$ cat src/rtl/sync_debounce_if.sv
// Level-conditioning bus for sync_debounce: raw asynchronous level in, debounced
// level plus qualification status and rejected-glitch count out.
interface sync_debounce_if #(
  parameter int GLITCH_W = 8
);
  logic                data_in;
  logic                data_out;
  logic                busy;
  logic [GLITCH_W-1:0] glitch_cnt;

  modport master (
    output data_in,
    input  data_out,
    input  busy,
    input  glitch_cnt
  );

  modport slave (
    input  data_in,
    output data_out,
    output busy,
    output glitch_cnt
  );
endinterface

$ cat src/rtl/sync_debounce.sv
// Synchronises an asynchronous level into clk and only accepts a new level after it
// holds for DEBOUNCE_CYCLES consecutive cycles; shorter excursions are counted as glitches.
module sync_debounce #(
  parameter int SYNC_STAGES     = 2,
  parameter int DEBOUNCE_CYCLES = 4,
  parameter bit RESET_VAL       = 1'b0,
  parameter int GLITCH_W        = 8
) (
  input  logic           clk,
  input  logic           rst,
  sync_debounce_if.slave bus
);
  localparam int              CNT_W    = $clog2(DEBOUNCE_CYCLES + 1);
  localparam logic [CNT_W-1:0] CNT_LAST = CNT_W'(DEBOUNCE_CYCLES - 1);

  function automatic logic [GLITCH_W-1:0] sat_inc(input logic [GLITCH_W-1:0] v);
    return (&v) ? v : v + 1'b1;
  endfunction

  logic [SYNC_STAGES-1:0] r_sync_p0;
  logic                   w_sync_q;
  logic [CNT_W-1:0]       r_cnt_p1;
  logic [CNT_W-1:0]       w_cnt_nxt;
  logic                   r_out_p1;
  logic                   w_out_nxt;
  logic [GLITCH_W-1:0]    r_glitch_p1;
  logic [GLITCH_W-1:0]    w_glitch_nxt;

  // Stage 0: plain flop chain, nothing between stages
  always_ff @(posedge clk) begin
    if (rst) begin
      r_sync_p0 <= {SYNC_STAGES{RESET_VAL}};
    end else begin
      r_sync_p0 <= {r_sync_p0[SYNC_STAGES-2:0], bus.data_in};
    end
  end

  assign w_sync_q = r_sync_p0[SYNC_STAGES-1];

  // Stage 1: a candidate level either completes qualification or falls back (glitch)
  always_comb begin
    w_cnt_nxt    = r_cnt_p1;
    w_out_nxt    = r_out_p1;
    w_glitch_nxt = r_glitch_p1;
    if (w_sync_q == r_out_p1) begin
      w_cnt_nxt = '0;
      if (r_cnt_p1 != '0) begin
        w_glitch_nxt = sat_inc(r_glitch_p1);
      end
    end else if (r_cnt_p1 == CNT_LAST) begin
      w_out_nxt = w_sync_q;
      w_cnt_nxt = '0;
    end else begin
      w_cnt_nxt = r_cnt_p1 + 1'b1;
    end
  end

  always_ff @(posedge clk) begin
    if (rst) begin
      r_cnt_p1    <= '0;
      r_out_p1    <= RESET_VAL;
      r_glitch_p1 <= '0;
    end else begin
      r_cnt_p1    <= w_cnt_nxt;
      r_out_p1    <= w_out_nxt;
      r_glitch_p1 <= w_glitch_nxt;
    end
  end

  assign bus.data_out   = r_out_p1;
  assign bus.busy       = (r_cnt_p1 != '0);
  assign bus.glitch_cnt = r_glitch_p1;
endmodule
$ cat src/flat_wrapper.sv
// flat-port wrapper written by rule: the top's interface ports become plain ports
module sync_debounce_flat 
#(
  parameter int SYNC_STAGES     = 2,
  parameter int DEBOUNCE_CYCLES = 4,
  parameter bit RESET_VAL       = 1'b0,
  parameter int GLITCH_W        = 8
)
  (clk, rst, bus_data_in, bus_data_out, bus_busy, bus_glitch_cnt);
  sync_debounce_if #(.GLITCH_W(GLITCH_W)) bus_i ();
  input  logic clk;
  input  logic rst;
  input wire logic [$bits(bus_i.data_in)-1:0] bus_data_in;
  output wire logic [$bits(bus_i.data_out)-1:0] bus_data_out;
  output wire logic [$bits(bus_i.busy)-1:0] bus_busy;
  output wire logic [$bits(bus_i.glitch_cnt)-1:0] bus_glitch_cnt;
  assign bus_i.data_in = bus_data_in;
  assign bus_data_out = bus_i.data_out;
  assign bus_busy = bus_i.busy;
  assign bus_glitch_cnt = bus_i.glitch_cnt;
  sync_debounce #(.SYNC_STAGES(SYNC_STAGES), .DEBOUNCE_CYCLES(DEBOUNCE_CYCLES), .RESET_VAL(RESET_VAL), .GLITCH_W(GLITCH_W)) u_core (.clk(clk), .rst(rst), .bus(bus_i));
endmodule
$ cat config.mk
export PLATFORM = asap7
export DESIGN_NAME = sync_debounce_flat
export DESIGN_NICKNAME = d
export VERILOG_FILES = /design/src/rtl/sync_debounce_if.sv /design/src/rtl/sync_debounce.sv /design/src/flat_wrapper.sv
export SDC_FILE = /design/constraint.sdc
export NUM_CORES = 1
export LEC_CHECK = 0
export BUFFER_PORTS_ARGS = -buffer_cell BUFx2_ASAP7_75t_R
export CORE_UTILIZATION = 25
export CORNER = BC
export CTS_CLUSTER_SIZE = 8
export DETAILED_ROUTE_END_ITERATION = 10
export PLACE_DENSITY_LB_ADDON = 0.25
export SETUP_SLACK_MARGIN = 2.0
export SYNTH_ARGS = -nofsm -noshare
export SYNTH_HDL_FRONTEND = slang
export SYNTH_SLANG_ARGS = --single-unit
$ cat constraint.sdc
# times in ps, capacitances in fF
create_clock -name clk -period 150 [get_ports clk]
set_input_delay 15 -clock clk [delete_from_list [all_inputs] [get_ports clk]]
set_output_delay 15 -clock clk [all_outputs]
set_load 1 [all_outputs]
==> results of run 1 <==
[flip-flops by register name (all words and copies together), names as in the netlist]
| signal | flops |
|---|---|
| u_core.r_sync_p0 | 2 |
| u_core.bus.glitch_cnt | 8 |
| u_core.r_cnt_p1 | 3 |
| u_core.bus.data_out | 1 |
[cell usage in the layout, fill, tap and decap left out, drive strengths merged, types with 2 or more instances in the layout]
cell type and count:
OR4 4, XOR2 2, NOR2 2, AND2 2, AO21 3, OA211 2, NAND2 2, OR2 4
OAI21 2, OR3 5, INV 15, DFFHQN 14, XNOR2 2, BUF 32, AND3 7
[logic make-up after synthesis]
group           count (synthesis)
simple gates                   29
buf+inv                        17
flops                          14
compound gates                 10
xor+xnor                        4
[synthesized netlist by cell type]
cell type and instances:
AND2x2 2, AND3x1 5, AND3x2 1, AND3x4 1, AND4x1 1, AO21x1 3
AO221x1 1, AOI211x1 1, BUFx3 1, BUFx6f 1, DFFHQNx1 14, INVx1 14
INVx3 1, NAND2x1 2, NAND3x1 1, NOR2x1 2, OA211x2 2, OAI21x1 2
OAI22x1 1, OR2x2 4, OR3x1 4, OR3x2 1, OR4x1 4, OR5x1 1
XNOR2x1 1, XNOR2x2 1, XOR2x2 2
[area by class of cell]
cell class | instances | area (µm²) | share of cell area [%]
Inverter | 15 | 0.685 | 5.13
Clock buffer | 3 | 0.219 | 1.64
Sequential cell | 14 | 4.08 | 30.5
Tap cell | 44 | 1.28 | 9.60
Multi-Input combinational cell | 43 | 4.71 | 35.2
Timing Repair Buffer | 29 | 2.39 | 17.9
[per-stage QoR]
step           setup TNS (ps)  utilization, %  setup WS [ps]  power, µW  area, µm²
6_report                    0            36.6           1.12        232       13.4
3_5_place_dp            -11.7            35.1          -4.20        165       12.8
5_1_grt                 -11.3            36.6          -3.25        238       13.4
4_1_cts                     0            36.3          0.191        233       13.3
3_3_place_gp            -9.54            35.1          -3.49        165       12.8
2_1_floorplan           -13.0               -          -7.65        160       9.71
[metal layers]
| layer | GRT usage, % | share of wire [%] | up-vias | wire [µm] |
|---|---|---|---|---|
| M1 | - | - | 305 | - |
| M2 | 7.62 | 46 | 350 | 76 |
| M3 | 5.87 | 44 | 27 | 73 |
| M4 | 2.40 | 7.2 | 7 | 12 |
| M5 | 0.838 | 2.4 | 0 | 4 |
| M6 | 0 | 0 | 0 | 0 |
| M7 | 0 | 0 | - | 0 |
[worst max-delay path, delay by kind of cell (launching register included)]
kind                   cells  cell delay [ps]
flip-flops                 1               42
AND/OR/NAND/NOR            2               71
buffers and inverters      1               18
AO/OA/AOI/OAI              1                9
[timing repair]
item,4_1_cts,5_1_grt
hold buffers,2,0
pin swaps,6,6
endpoints found under the hold margin,3,0
endpoints found under the setup margin,5,5
setup buffers,1,1
[worst paths after layout]
check / cells past startpoint / slack, ps / end
max: 4 / 1 / u_core.bus.glitch_cnt[7]$_SDFFE_PP0P_
min: 3 / 6 / u_core.bus.glitch_cnt[3]$_SDFFE_PP0P_
max reg2reg: 4 / 1 / u_core.bus.glitch_cnt[7]$_SDFFE_PP0P_
min reg2reg: 1 / 33 / u_core.r_sync_p0[1]$_SDFF_PP0_
[power by group]
part	switching (µW)	internal (µW)	total [µW]	leakage (µW)
logic	8.45	9.47	17.9	0.00668
registers	1.22	142	143	0.00230
clock network	43.5	27.2	70.7	0.000130
total	53.2	179	232	0.00911
==> summary.md, run 1 <==
| Metric | Value |
|---|---|
| Status | `finished, final reports clean` |
| Min-delay worst type | `input port to flip-flop` |
| Critical-path top delay cell | `DFFHQNx1` |
| Worst path max stage delay | `approximately 42 ps` |
| XOR/XNOR Fraction of Synth Area | `6.76%` |
| Per-cell routed wire length | `approximately 1.1 µm` |
| DRT iter0 DRCs | `13` |
| Ports | `13` |
| Core area | `between 30 and 40 µm²` |
| Number of port buffers | `12` |
| Cts repair resizes | `0` |
| Final wirelength | `between 150 and 200 µm` |
| Synthesized area | `roughly 9.7 µm²` |
| Count of final hold-check violations | `0` |
| Layout Cells excl Fill | `148` |
| Synth top area share | `between 40% and 50%` |
| DRC violations left | `0` |
| Ys Warns | `1` |
| Mapped Nets | `slightly below 80` |
| # fillers | `179` |
| Total grt overflow | `0` |
| Max clock buf depth | `2` |
| Compound-Gate Fraction of Synth Area | `12.3%` |
| Clock latency on the worst-skew pair | `31 ps` |
| Share of the yosys chip area belonging to registers | `between 40 and 50%` |
| Routed vias | `between 600 and 700` |
| Hold Path Origin | `rst` |
| Least-Margin Pin Slew | `approximately 50 ps` |
| Routability congestion estimate | `0.471` |
| Yosys cell types | `27` |
| Critical Path RT | `about 170 ps` |
| Area growth, synth to finish | `37.7%` |
| Tot GR Track Use | `between 3 and 4%` |
| Clock root buffer | `BUFx2` |
| Power density over the cells | `about 17000 mW/mm²` |
| Placed cells | `141` |
| CP max FO | `3` |
| Chip width | `around 8.2 µm` |
| Simple-Gate Fraction of Synth Area | `between 20% and 30%` |
| Mapped Cells | `74` |
| Crit start category | `flip-flop` |
| Syn avg cell area | `between 0.1 and 0.15 µm²` |
| Adder-cell area share of the yosys netlist | `0%` |
| Final period util | `between 90 and 100%` |
| Final ANT Viol Nets | `0` |
| Share of cells above drive strength 1 | `a little under half` |
| Yosys reg bits | `14` |
| Min Clock Period, post-route | `149 ps` |
| Setup violators final | `0` |
| Die height | `just over 8 µm` |
| Total CTS buffers | `3` |
| Crit. Startpoint | `u_core.bus.glitch_cnt[1]$_SDFFE_PP0P_` |
| Antenna cells | `0` |
| Vias per cell | `4.66` |
| Worst-path clk slew | `roughly 17 ps` |
| TritonCTS clock tree | `built` |
| First-pass GRT wire length | `between 200 and 300 µm` |
| Final Skew | `roughly 2.1 ps` |
| Peak VDD IR | `around 3.7 mV` |
| Row count | `22` |
| Max-cap violations | `0` |
| Worst path arrival time | `between 150 and 200 ps` |
| Leakage power | `a little over 0.009 µW` |
| Fmax | `6720 MHz` |
| Initial Util | `26.6%` |
| Crit path capture type | `flip-flop` |
| DIE AREA | `67.8 µm²` |
| Hpwl dp | `about 130 µm` |
| Top area cells in the synthesized netlist | `DFFHQNx1 42%, INVx1 6.3%, AND3x1 4.5%` |
| Drt pass-1 iters | `2` |
| Main combinational cell family by area after synthesis | `simple AND/OR/NAND/NOR gates` |
| CTS H-tree lvls | `1` |
| WHS | `between 5 and 6 ps` |
| Nets | `between 100 and 150` |
| Via count of the first global-routing pass | `685` |
| Slew margin rel. | `between 80% and 90%` |
| RSZ-0062 raised after global routing | `yes` |
| Post-synth top area cell | `DFFHQNx1` |
| Setup Crit Path Kind | `flip-flop to flip-flop` |
| Critical Path, Cell by Cell | `OR4x1 -> OR5x1 -> BUFx3 -> OAI22x1` |
| Clk sinks | `14` |
| Slew Limit Fails | `0` |
| Pin count of the biggest net entering global routing | `11` |
| RR Startpoint | `u_core.bus.glitch_cnt[1]$_SDFFE_PP0P_` |
No activity file was read; power rests on OpenSTA's default activity.
==> run 2, diff against run 1 <==
Settings changed: CORE_UTILIZATION 25 to 48, CTS_BUF_LIST set to BUFx16f_ASAP7_75t_R, HOLD_SLACK_MARGIN set to 8.0.
==> summary.md, run 2 (synthesized netlist as in run 1, its figures left out) <==
| Metric | Value |
|---|---|
| Final wirelength | `171 µm (was 166 µm)` |
| Die height | `6.50 µm (was 8.23 µm)` |
| Final Total Pwr | `412 µW (was 232 µW)` |
| Pin count of the biggest net entering global routing | `11 (unchanged)` |
| Final period util | `100% (was 99.3%)` |
| Clk sinks | `14 (unchanged)` |
| Status | `finished with violations (was finished, final reports clean)` |
| Clock latency on the worst-skew pair | `28 ps (was 31 ps)` |
| Crit path capture type | `flip-flop (unchanged)` |
| CP max FO | `4 (was 3)` |
| Failing checks | `setup timing` |
| Hpwl dp | `123 µm (was 130 µm)` |
| Initial Util | `50.8% (was 26.6%)` |
| Critical-path top delay cell | `DFFHQNx1 (unchanged)` |
| Antenna cells | `0 (unchanged)` |
| Pre-CTS setup slack | `-3.24 ps (was -4.20 ps)` |
| Leakage power | `0.00999 µW (was 0.00911 µW)` |
| Via count of the first global-routing pass | `762 (was 685)` |
| Number of port buffers | `12 (unchanged)` |
| Slew Limit Fails | `0 (unchanged)` |
| Fmax | `6670 MHz (was 6720 MHz)` |
| Share of cells above drive strength 1 | `45.7% (was 45.2%)` |
| Total CTS buffers | `3 (unchanged)` |
| Routability congestion estimate | `0.499 (was 0.471)` |
| Ports | `13 (unchanged)` |
| Vias per cell | `5.23 (was 4.66)` |
| Worst setup slack after layout | `-0.000486 ps (was 1.12 ps)` |
| Critical Path, Cell by Cell | `XOR2x2 -> BUFx6f -> OR4x1 -> AO221x1 -> INVx1 (was OR4x1 -> OR5x1 -> BUFx3 -> OAI22x1)` |
| Top layer in use | `M5 (unchanged)` |
| Tot GR Track Use | `5.44% (was 3.39%)` |
| Worst path arrival time | `167 ps (was 172 ps)` |
| Core area | `19.1 µm² (was 36.6 µm²)` |
| Nets | `109 (unchanged)` |
| Detail Route M4 WL | `14 µm (was 12 µm)` |
| Chip width | `6.50 µm (was 8.23 µm)` |
| DRC violations left | `0 (unchanged)` |
| Final ANT Viol Nets | `0 (unchanged)` |
| Per-cell routed wire length | `1.25 µm (was 1.12 µm)` |
| CTS H-tree lvls | `1 (unchanged)` |
| M3 routed WL | `89 µm (was 73 µm)` |
| Slew margin rel. | `84.8% (was 84.0%)` |
| DIE AREA | `42.2 µm² (was 67.8 µm²)` |
| TritonCTS clock tree | `built (unchanged)` |
| DRT iter0 DRCs | `11 (was 13)` |
| M2 WL | `60 µm (was 76 µm)` |
| Count of final hold-check violations | `0 (unchanged)` |
| Peak VDD IR | `11.7 mV (was 3.70 mV)` |
| Max clock buf depth | `2 (unchanged)` |
| Drt pass-1 iters | `2 (unchanged)` |
| Placed cells | `129 (was 141)` |
| Area growth, synth to finish | `42.3% (was 37.7%)` |
| Critical Path RT | `167 ps (was 173 ps)` |
| Max FFs per register | `8 (unchanged)` |
| Setup Crit Path Kind | `flip-flop to flip-flop (unchanged)` |
| First-pass GRT wire length | `287 µm (was 283 µm)` |
| Least-Margin Pin Slew | `48.6 ps (was 51.3 ps)` |
| Max-cap violations | `0 (unchanged)` |
| Routed vias | `717 (was 689)` |
| Layout Cells excl Fill | `137 (was 148)` |
| Setup violators final | `0 (unchanged)` |
| Commonest cells after routing, fill and taps aside | `14 x INVx1, 14 x BUFx2, 14 x BUFx3, 14 x DFFHQNx1, 5 x AND3x1 (was 17 x BUFx2, 14 x INVx1, 14 x BUFx3, 14 x DFFHQNx1, 5 x AND3x1)` |
| Worst Path Buf+Inv | `2 (was 1)` |
| Power density over the cells | `29800 mW/mm² (was 17300 mW/mm²)` |
| Row count | `16 (was 22)` |
| Worst path max stage delay | `44 ps (was 42 ps)` |
| Total negative slack | `0 ps (unchanged)` |
| Final Skew | `1.21 ps (was 2.11 ps)` |
| RSZ-0062 raised after global routing | `yes (unchanged)` |
| CP delay by family, top | `flip-flops (was simple AND/OR/NAND/NOR gates)` |
| Worst-path clk slew | `7 ps (was 17 ps)` |
| Clock root buffer | `BUFx16f (was BUFx2)` |
| Min-delay worst type | `input port to flip-flop (unchanged)` |
| Total grt overflow | `0 (unchanged)` |
| Crit start category | `flip-flop (unchanged)` |
| Min Clock Period, post-route | `150 ps (was 149 ps)` |
==> run 2: repair_timing <==
action,in CTS,in global routing
setup buffers,1,1
endpoints found under the hold margin,3,0
pin swaps,9,2
hold buffers,2,0
resized for setup,0,0
endpoints found under the setup margin,5,6
==> run 2: final timing paths <==
kind | startpoint | endpoint | slack, ps | cells after the start
setup reg to reg | u_core.r_sync_p0[1]$_SDFF_PP0_ | u_core.bus.glitch_cnt[2]$_SDFFE_PP0P_ | -0.0005 | 5
hold reg to reg | u_core.r_sync_p0[0]$_SDFF_PP0_ | u_core.r_sync_p0[1]$_SDFF_PP0_ | 34 | 1
hold / removal | bus_data_in | u_core.r_sync_p0[0]$_SDFF_PP0_ | 12 | 3
setup / recovery | u_core.r_sync_p0[1]$_SDFF_PP0_ | u_core.bus.glitch_cnt[2]$_SDFFE_PP0P_ | -0.0005 | 5
==> run 2: cell type report <==
class / count / area [µm²]
Clock buffer: 3 / 0.962
Sequential cell: 14 / 4.08
Multi-Input combinational cell: 43 / 4.71
Clock inverter: 1 / 0.0583
Fill cell: 113 / 5.31
Timing Repair Buffer: 29 / 2.39
Inverter: 15 / 0.685
Tap cell: 32 / 0.933
==> run 2: through the flow <==
step / util, % / instance area, µm² / hold WS (ps)
2_1_floorplan: - / 9.71 / 17.2
3_3_place_gp: 65.2 / 12.5 / 28.8
3_5_place_dp: 65.2 / 12.5 / 28.9
4_1_cts: 71.8 / 13.7 / 11.2
5_1_grt: 72.3 / 13.8 / 11.7
6_report: 72.3 / 13.8 / 11.7
==> run 2: report_power, final <==
group,total (µW),switching (µW),internal [µW]
sequential,146,1.22,144
combinational,17.9,8.39,9.47
clock,248,64.0,184
total,412,73.6,338
==> run 2: routing by layer <==
metal	GRT usage, %	vias to the layer above
M1	-	306
M2	9.58	376
M3	11.6	24
M4	2.50	11
M5	2.87	0
M6	0	0
M7	0	-
==> run 2: worst min-delay path, stage by stage <==
cell and delay [ps]:
BUFx2 10, BUFx2 12, AND2x2 12
==> run 3, diff against run 2 <==
Settings changed: SETUP_SLACK_MARGIN 2.0 to 5.0.
==> summary.md, run 3 (synthesized netlist as in run 1, its figures left out) <==
| Metric | Value |
|---|---|
| Status | `finished with violations (unchanged)` |
| Failing checks | `setup timing (unchanged)` |
| Slew margin rel. | `84.8% (about the same)` |
| Setup Crit Path Kind | `flip-flop to flip-flop (unchanged)` |
| Clock latency on the worst-skew pair | `28 ps (about the same)` |
| Cts repair resizes | `0 (unchanged)` |
| Peak VDD IR | `11.7 mV (unchanged)` |
| Max-cap violations | `0 (unchanged)` |
| CP max FO | `4 (unchanged)` |
| Total negative slack | `-0.00375 ps (was 0 ps)` |
| RSZ-0062 raised after global routing | `yes (unchanged)` |
| Fmax | `6670 MHz (about the same)` |
| Die height | `6.50 µm (unchanged)` |
| Via count of the first global-routing pass | `766 (was 762)` |
| Max clock buf depth | `2 (unchanged)` |
| Leakage power | `0.00999 µW (unchanged)` |
| Layout Cell Area excl Fill | `13.8 µm² (unchanged)` |
| WHS | `11.7 ps (about the same)` |
| RR Startpoint | `u_core.r_sync_p0[1]$_SDFF_PP0_ (unchanged)` |
| Min-delay worst type | `input port to flip-flop (unchanged)` |
| Number of port buffers | `12 (unchanged)` |
| Flop pwr share | `35.4% (about the same)` |
| Logic pwr share | `4.3% (about the same)` |
| Total grt overflow | `0 (unchanged)` |
| Clock root buffer | `BUFx16f (unchanged)` |
| Nets | `109 (unchanged)` |
| Tot GR Track Use | `5.42% (was 5.44%)` |
| Crit start category | `flip-flop (unchanged)` |
| DIE AREA | `42.2 µm² (unchanged)` |
| Commonest cells after routing, fill and taps aside | `14 x INVx1, 14 x BUFx2, 14 x BUFx3, 14 x DFFHQNx1, 5 x AND3x1 (unchanged)` |
| Ports | `13 (unchanged)` |
| NetSw | `73.6 µW (about the same)` |
| Final ANT Viol Nets | `0 (unchanged)` |
| Max FFs per register | `8 (unchanged)` |
| Register Area | `4.08 µm² (unchanged)` |
| Final period util | `100% (about the same)` |
| Clock Power Share | `60.3% (about the same)` |
| Setup violators final | `1 (was 0)` |
| Post-DP Area | `12.5 µm² (unchanged)` |
| Clk sinks | `14 (unchanged)` |
| # fillers | `113 (unchanged)` |
| First-pass GRT wire length | `286 µm (was 287 µm)` |
| Crit path capture type | `flip-flop (unchanged)` |
| Routed vias | `719 (was 717)` |
| Placed cells | `129 (unchanged)` |
| Count of final hold-check violations | `0 (unchanged)` |
| Drt pass-1 iters | `2 (unchanged)` |
| Initial Util | `50.8% (unchanged)` |
| Worst path arrival time | `167 ps (about the same)` |
| Antenna cells | `0 (unchanged)` |
| Chip width | `6.50 µm (unchanged)` |
| Layout Cells excl Fill | `137 (unchanged)` |
| Switch share | `17.9% (about the same)` |
| Final Skew | `1.21 ps (about the same)` |
| Routability congestion estimate | `0.499 (unchanged)` |
| Row count | `16 (unchanged)` |
| TritonCTS clock tree | `built (unchanged)` |
| Hpwl dp | `123 µm (unchanged)` |
| Share of cells above drive strength 1 | `45.7% (unchanged)` |
| Pin count of the biggest net entering global routing | `11 (unchanged)` |
| Internal power | `338 µW (about the same)` |
| Area of the multi-input gates | `4.71 µm² (unchanged)` |
| DRC violations left | `0 (unchanged)` |
| CTS H-tree lvls | `1 (unchanged)` |
| Worst-path clk slew | `7 ps (about the same)` |
| Min Clock Period, post-route | `150 ps (about the same)` |
| Total CTS buffers | `3 (unchanged)` |
| Per-cell routed wire length | `1.25 µm (unchanged)` |
| Final wirelength | `171 µm (unchanged)` |
| Critical Path RT | `167 ps (about the same)` |
| Pre-CTS setup slack | `-3.24 ps (unchanged)` |
| Least-Margin Pin Slew | `48.5 ps (was 48.6 ps)` |
| Hold Path Origin | `bus_data_in (unchanged)` |
| Slew Limit Fails | `0 (unchanged)` |
| Vias per cell | `5.25 (was 5.23)` |
| Core area | `19.1 µm² (unchanged)` |
| Area growth, synth to finish | `42.3% (unchanged)` |
| DRT iter0 DRCs | `11 (unchanged)` |
| Worst setup slack after layout | `-0.00375 ps (was -0.000486 ps)` |
| Crit. Startpoint | `u_core.r_sync_p0[1]$_SDFF_PP0_ (unchanged)` |
| Power density over the cells | `29800 mW/mm² (about the same)` |
==> run 3: through the flow <==
step | total power (µW) | util (%)
finish | 412 | 72.3
floorplan | 160 | -
CTS | 413 | 71.8
detailed placement | 164 | 65.2
global placement | 164 | 65.2
global route | 419 | 72.3
==> run 3: area by class of cell <==
| type | count | area share [%] |
|---|---|---|
| Clock inverter | 1 | 0.422 |
| Inverter | 15 | 4.96 |
| Timing Repair Buffer | 29 | 17.3 |
| Tap cell | 32 | 6.75 |
| Sequential cell | 14 | 29.5 |
| Multi-Input combinational cell | 43 | 34.1 |
| Clock buffer | 3 | 6.96 |
==> run 3: power by group through the flow <==
stage | Combinational [µW] | Sequential (µW) | Clock (µW)
floorplan | 11.3 | 149 | 0
global placement | 16.1 | 148 | 0
detailed placement | 16.2 | 148 | 0
CTS | 18.1 | 146 | 249
global route | 18.7 | 145 | 255
finish | 17.9 | 146 | 248
==> run 3: worst paths after layout <==
path	slack, ps	to	depth (start not counted)
worst min register to register	34	u_core.r_sync_p0[1]$_SDFF_PP0_	1
worst max-delay path	-0.004	u_core.bus.glitch_cnt[2]$_SDFFE_PP0P_	5
worst min-delay path	12	u_core.r_sync_p0[0]$_SDFF_PP0_	3
worst max register to register	-0.004	u_core.bus.glitch_cnt[2]$_SDFFE_PP0P_	5
==> run 3: metal layers <==
metal / up-vias / wire length (µm) / share of wire, % / global-route usage, %
M5: 0 / 7 / 4.1 / 2.87
M4: 11 / 14 / 8.2 / 2.50
M7: - / 0 / 0 / 0
M2: 376 / 59 / 35 / 9.49
M3: 26 / 89 / 52 / 11.6
M1: 306 / - / - / -
M6: 0 / 0 / 0 / 0
==> run 3: timing repair <==
item	CTS	global route
hold endpoints to repair	3	0
endpoints found under the setup margin	5	8
setup buffers	1	1
pin swaps	9	2
hold buffers	2	0
==> run 3: worst max-delay path: stages, from the launching register on <==
cell and delay [ps]:
DFFHQNx1 44, XOR2x2 28, BUFx6f 14, OR4x1 25, AO221x1 22, INVx1 6
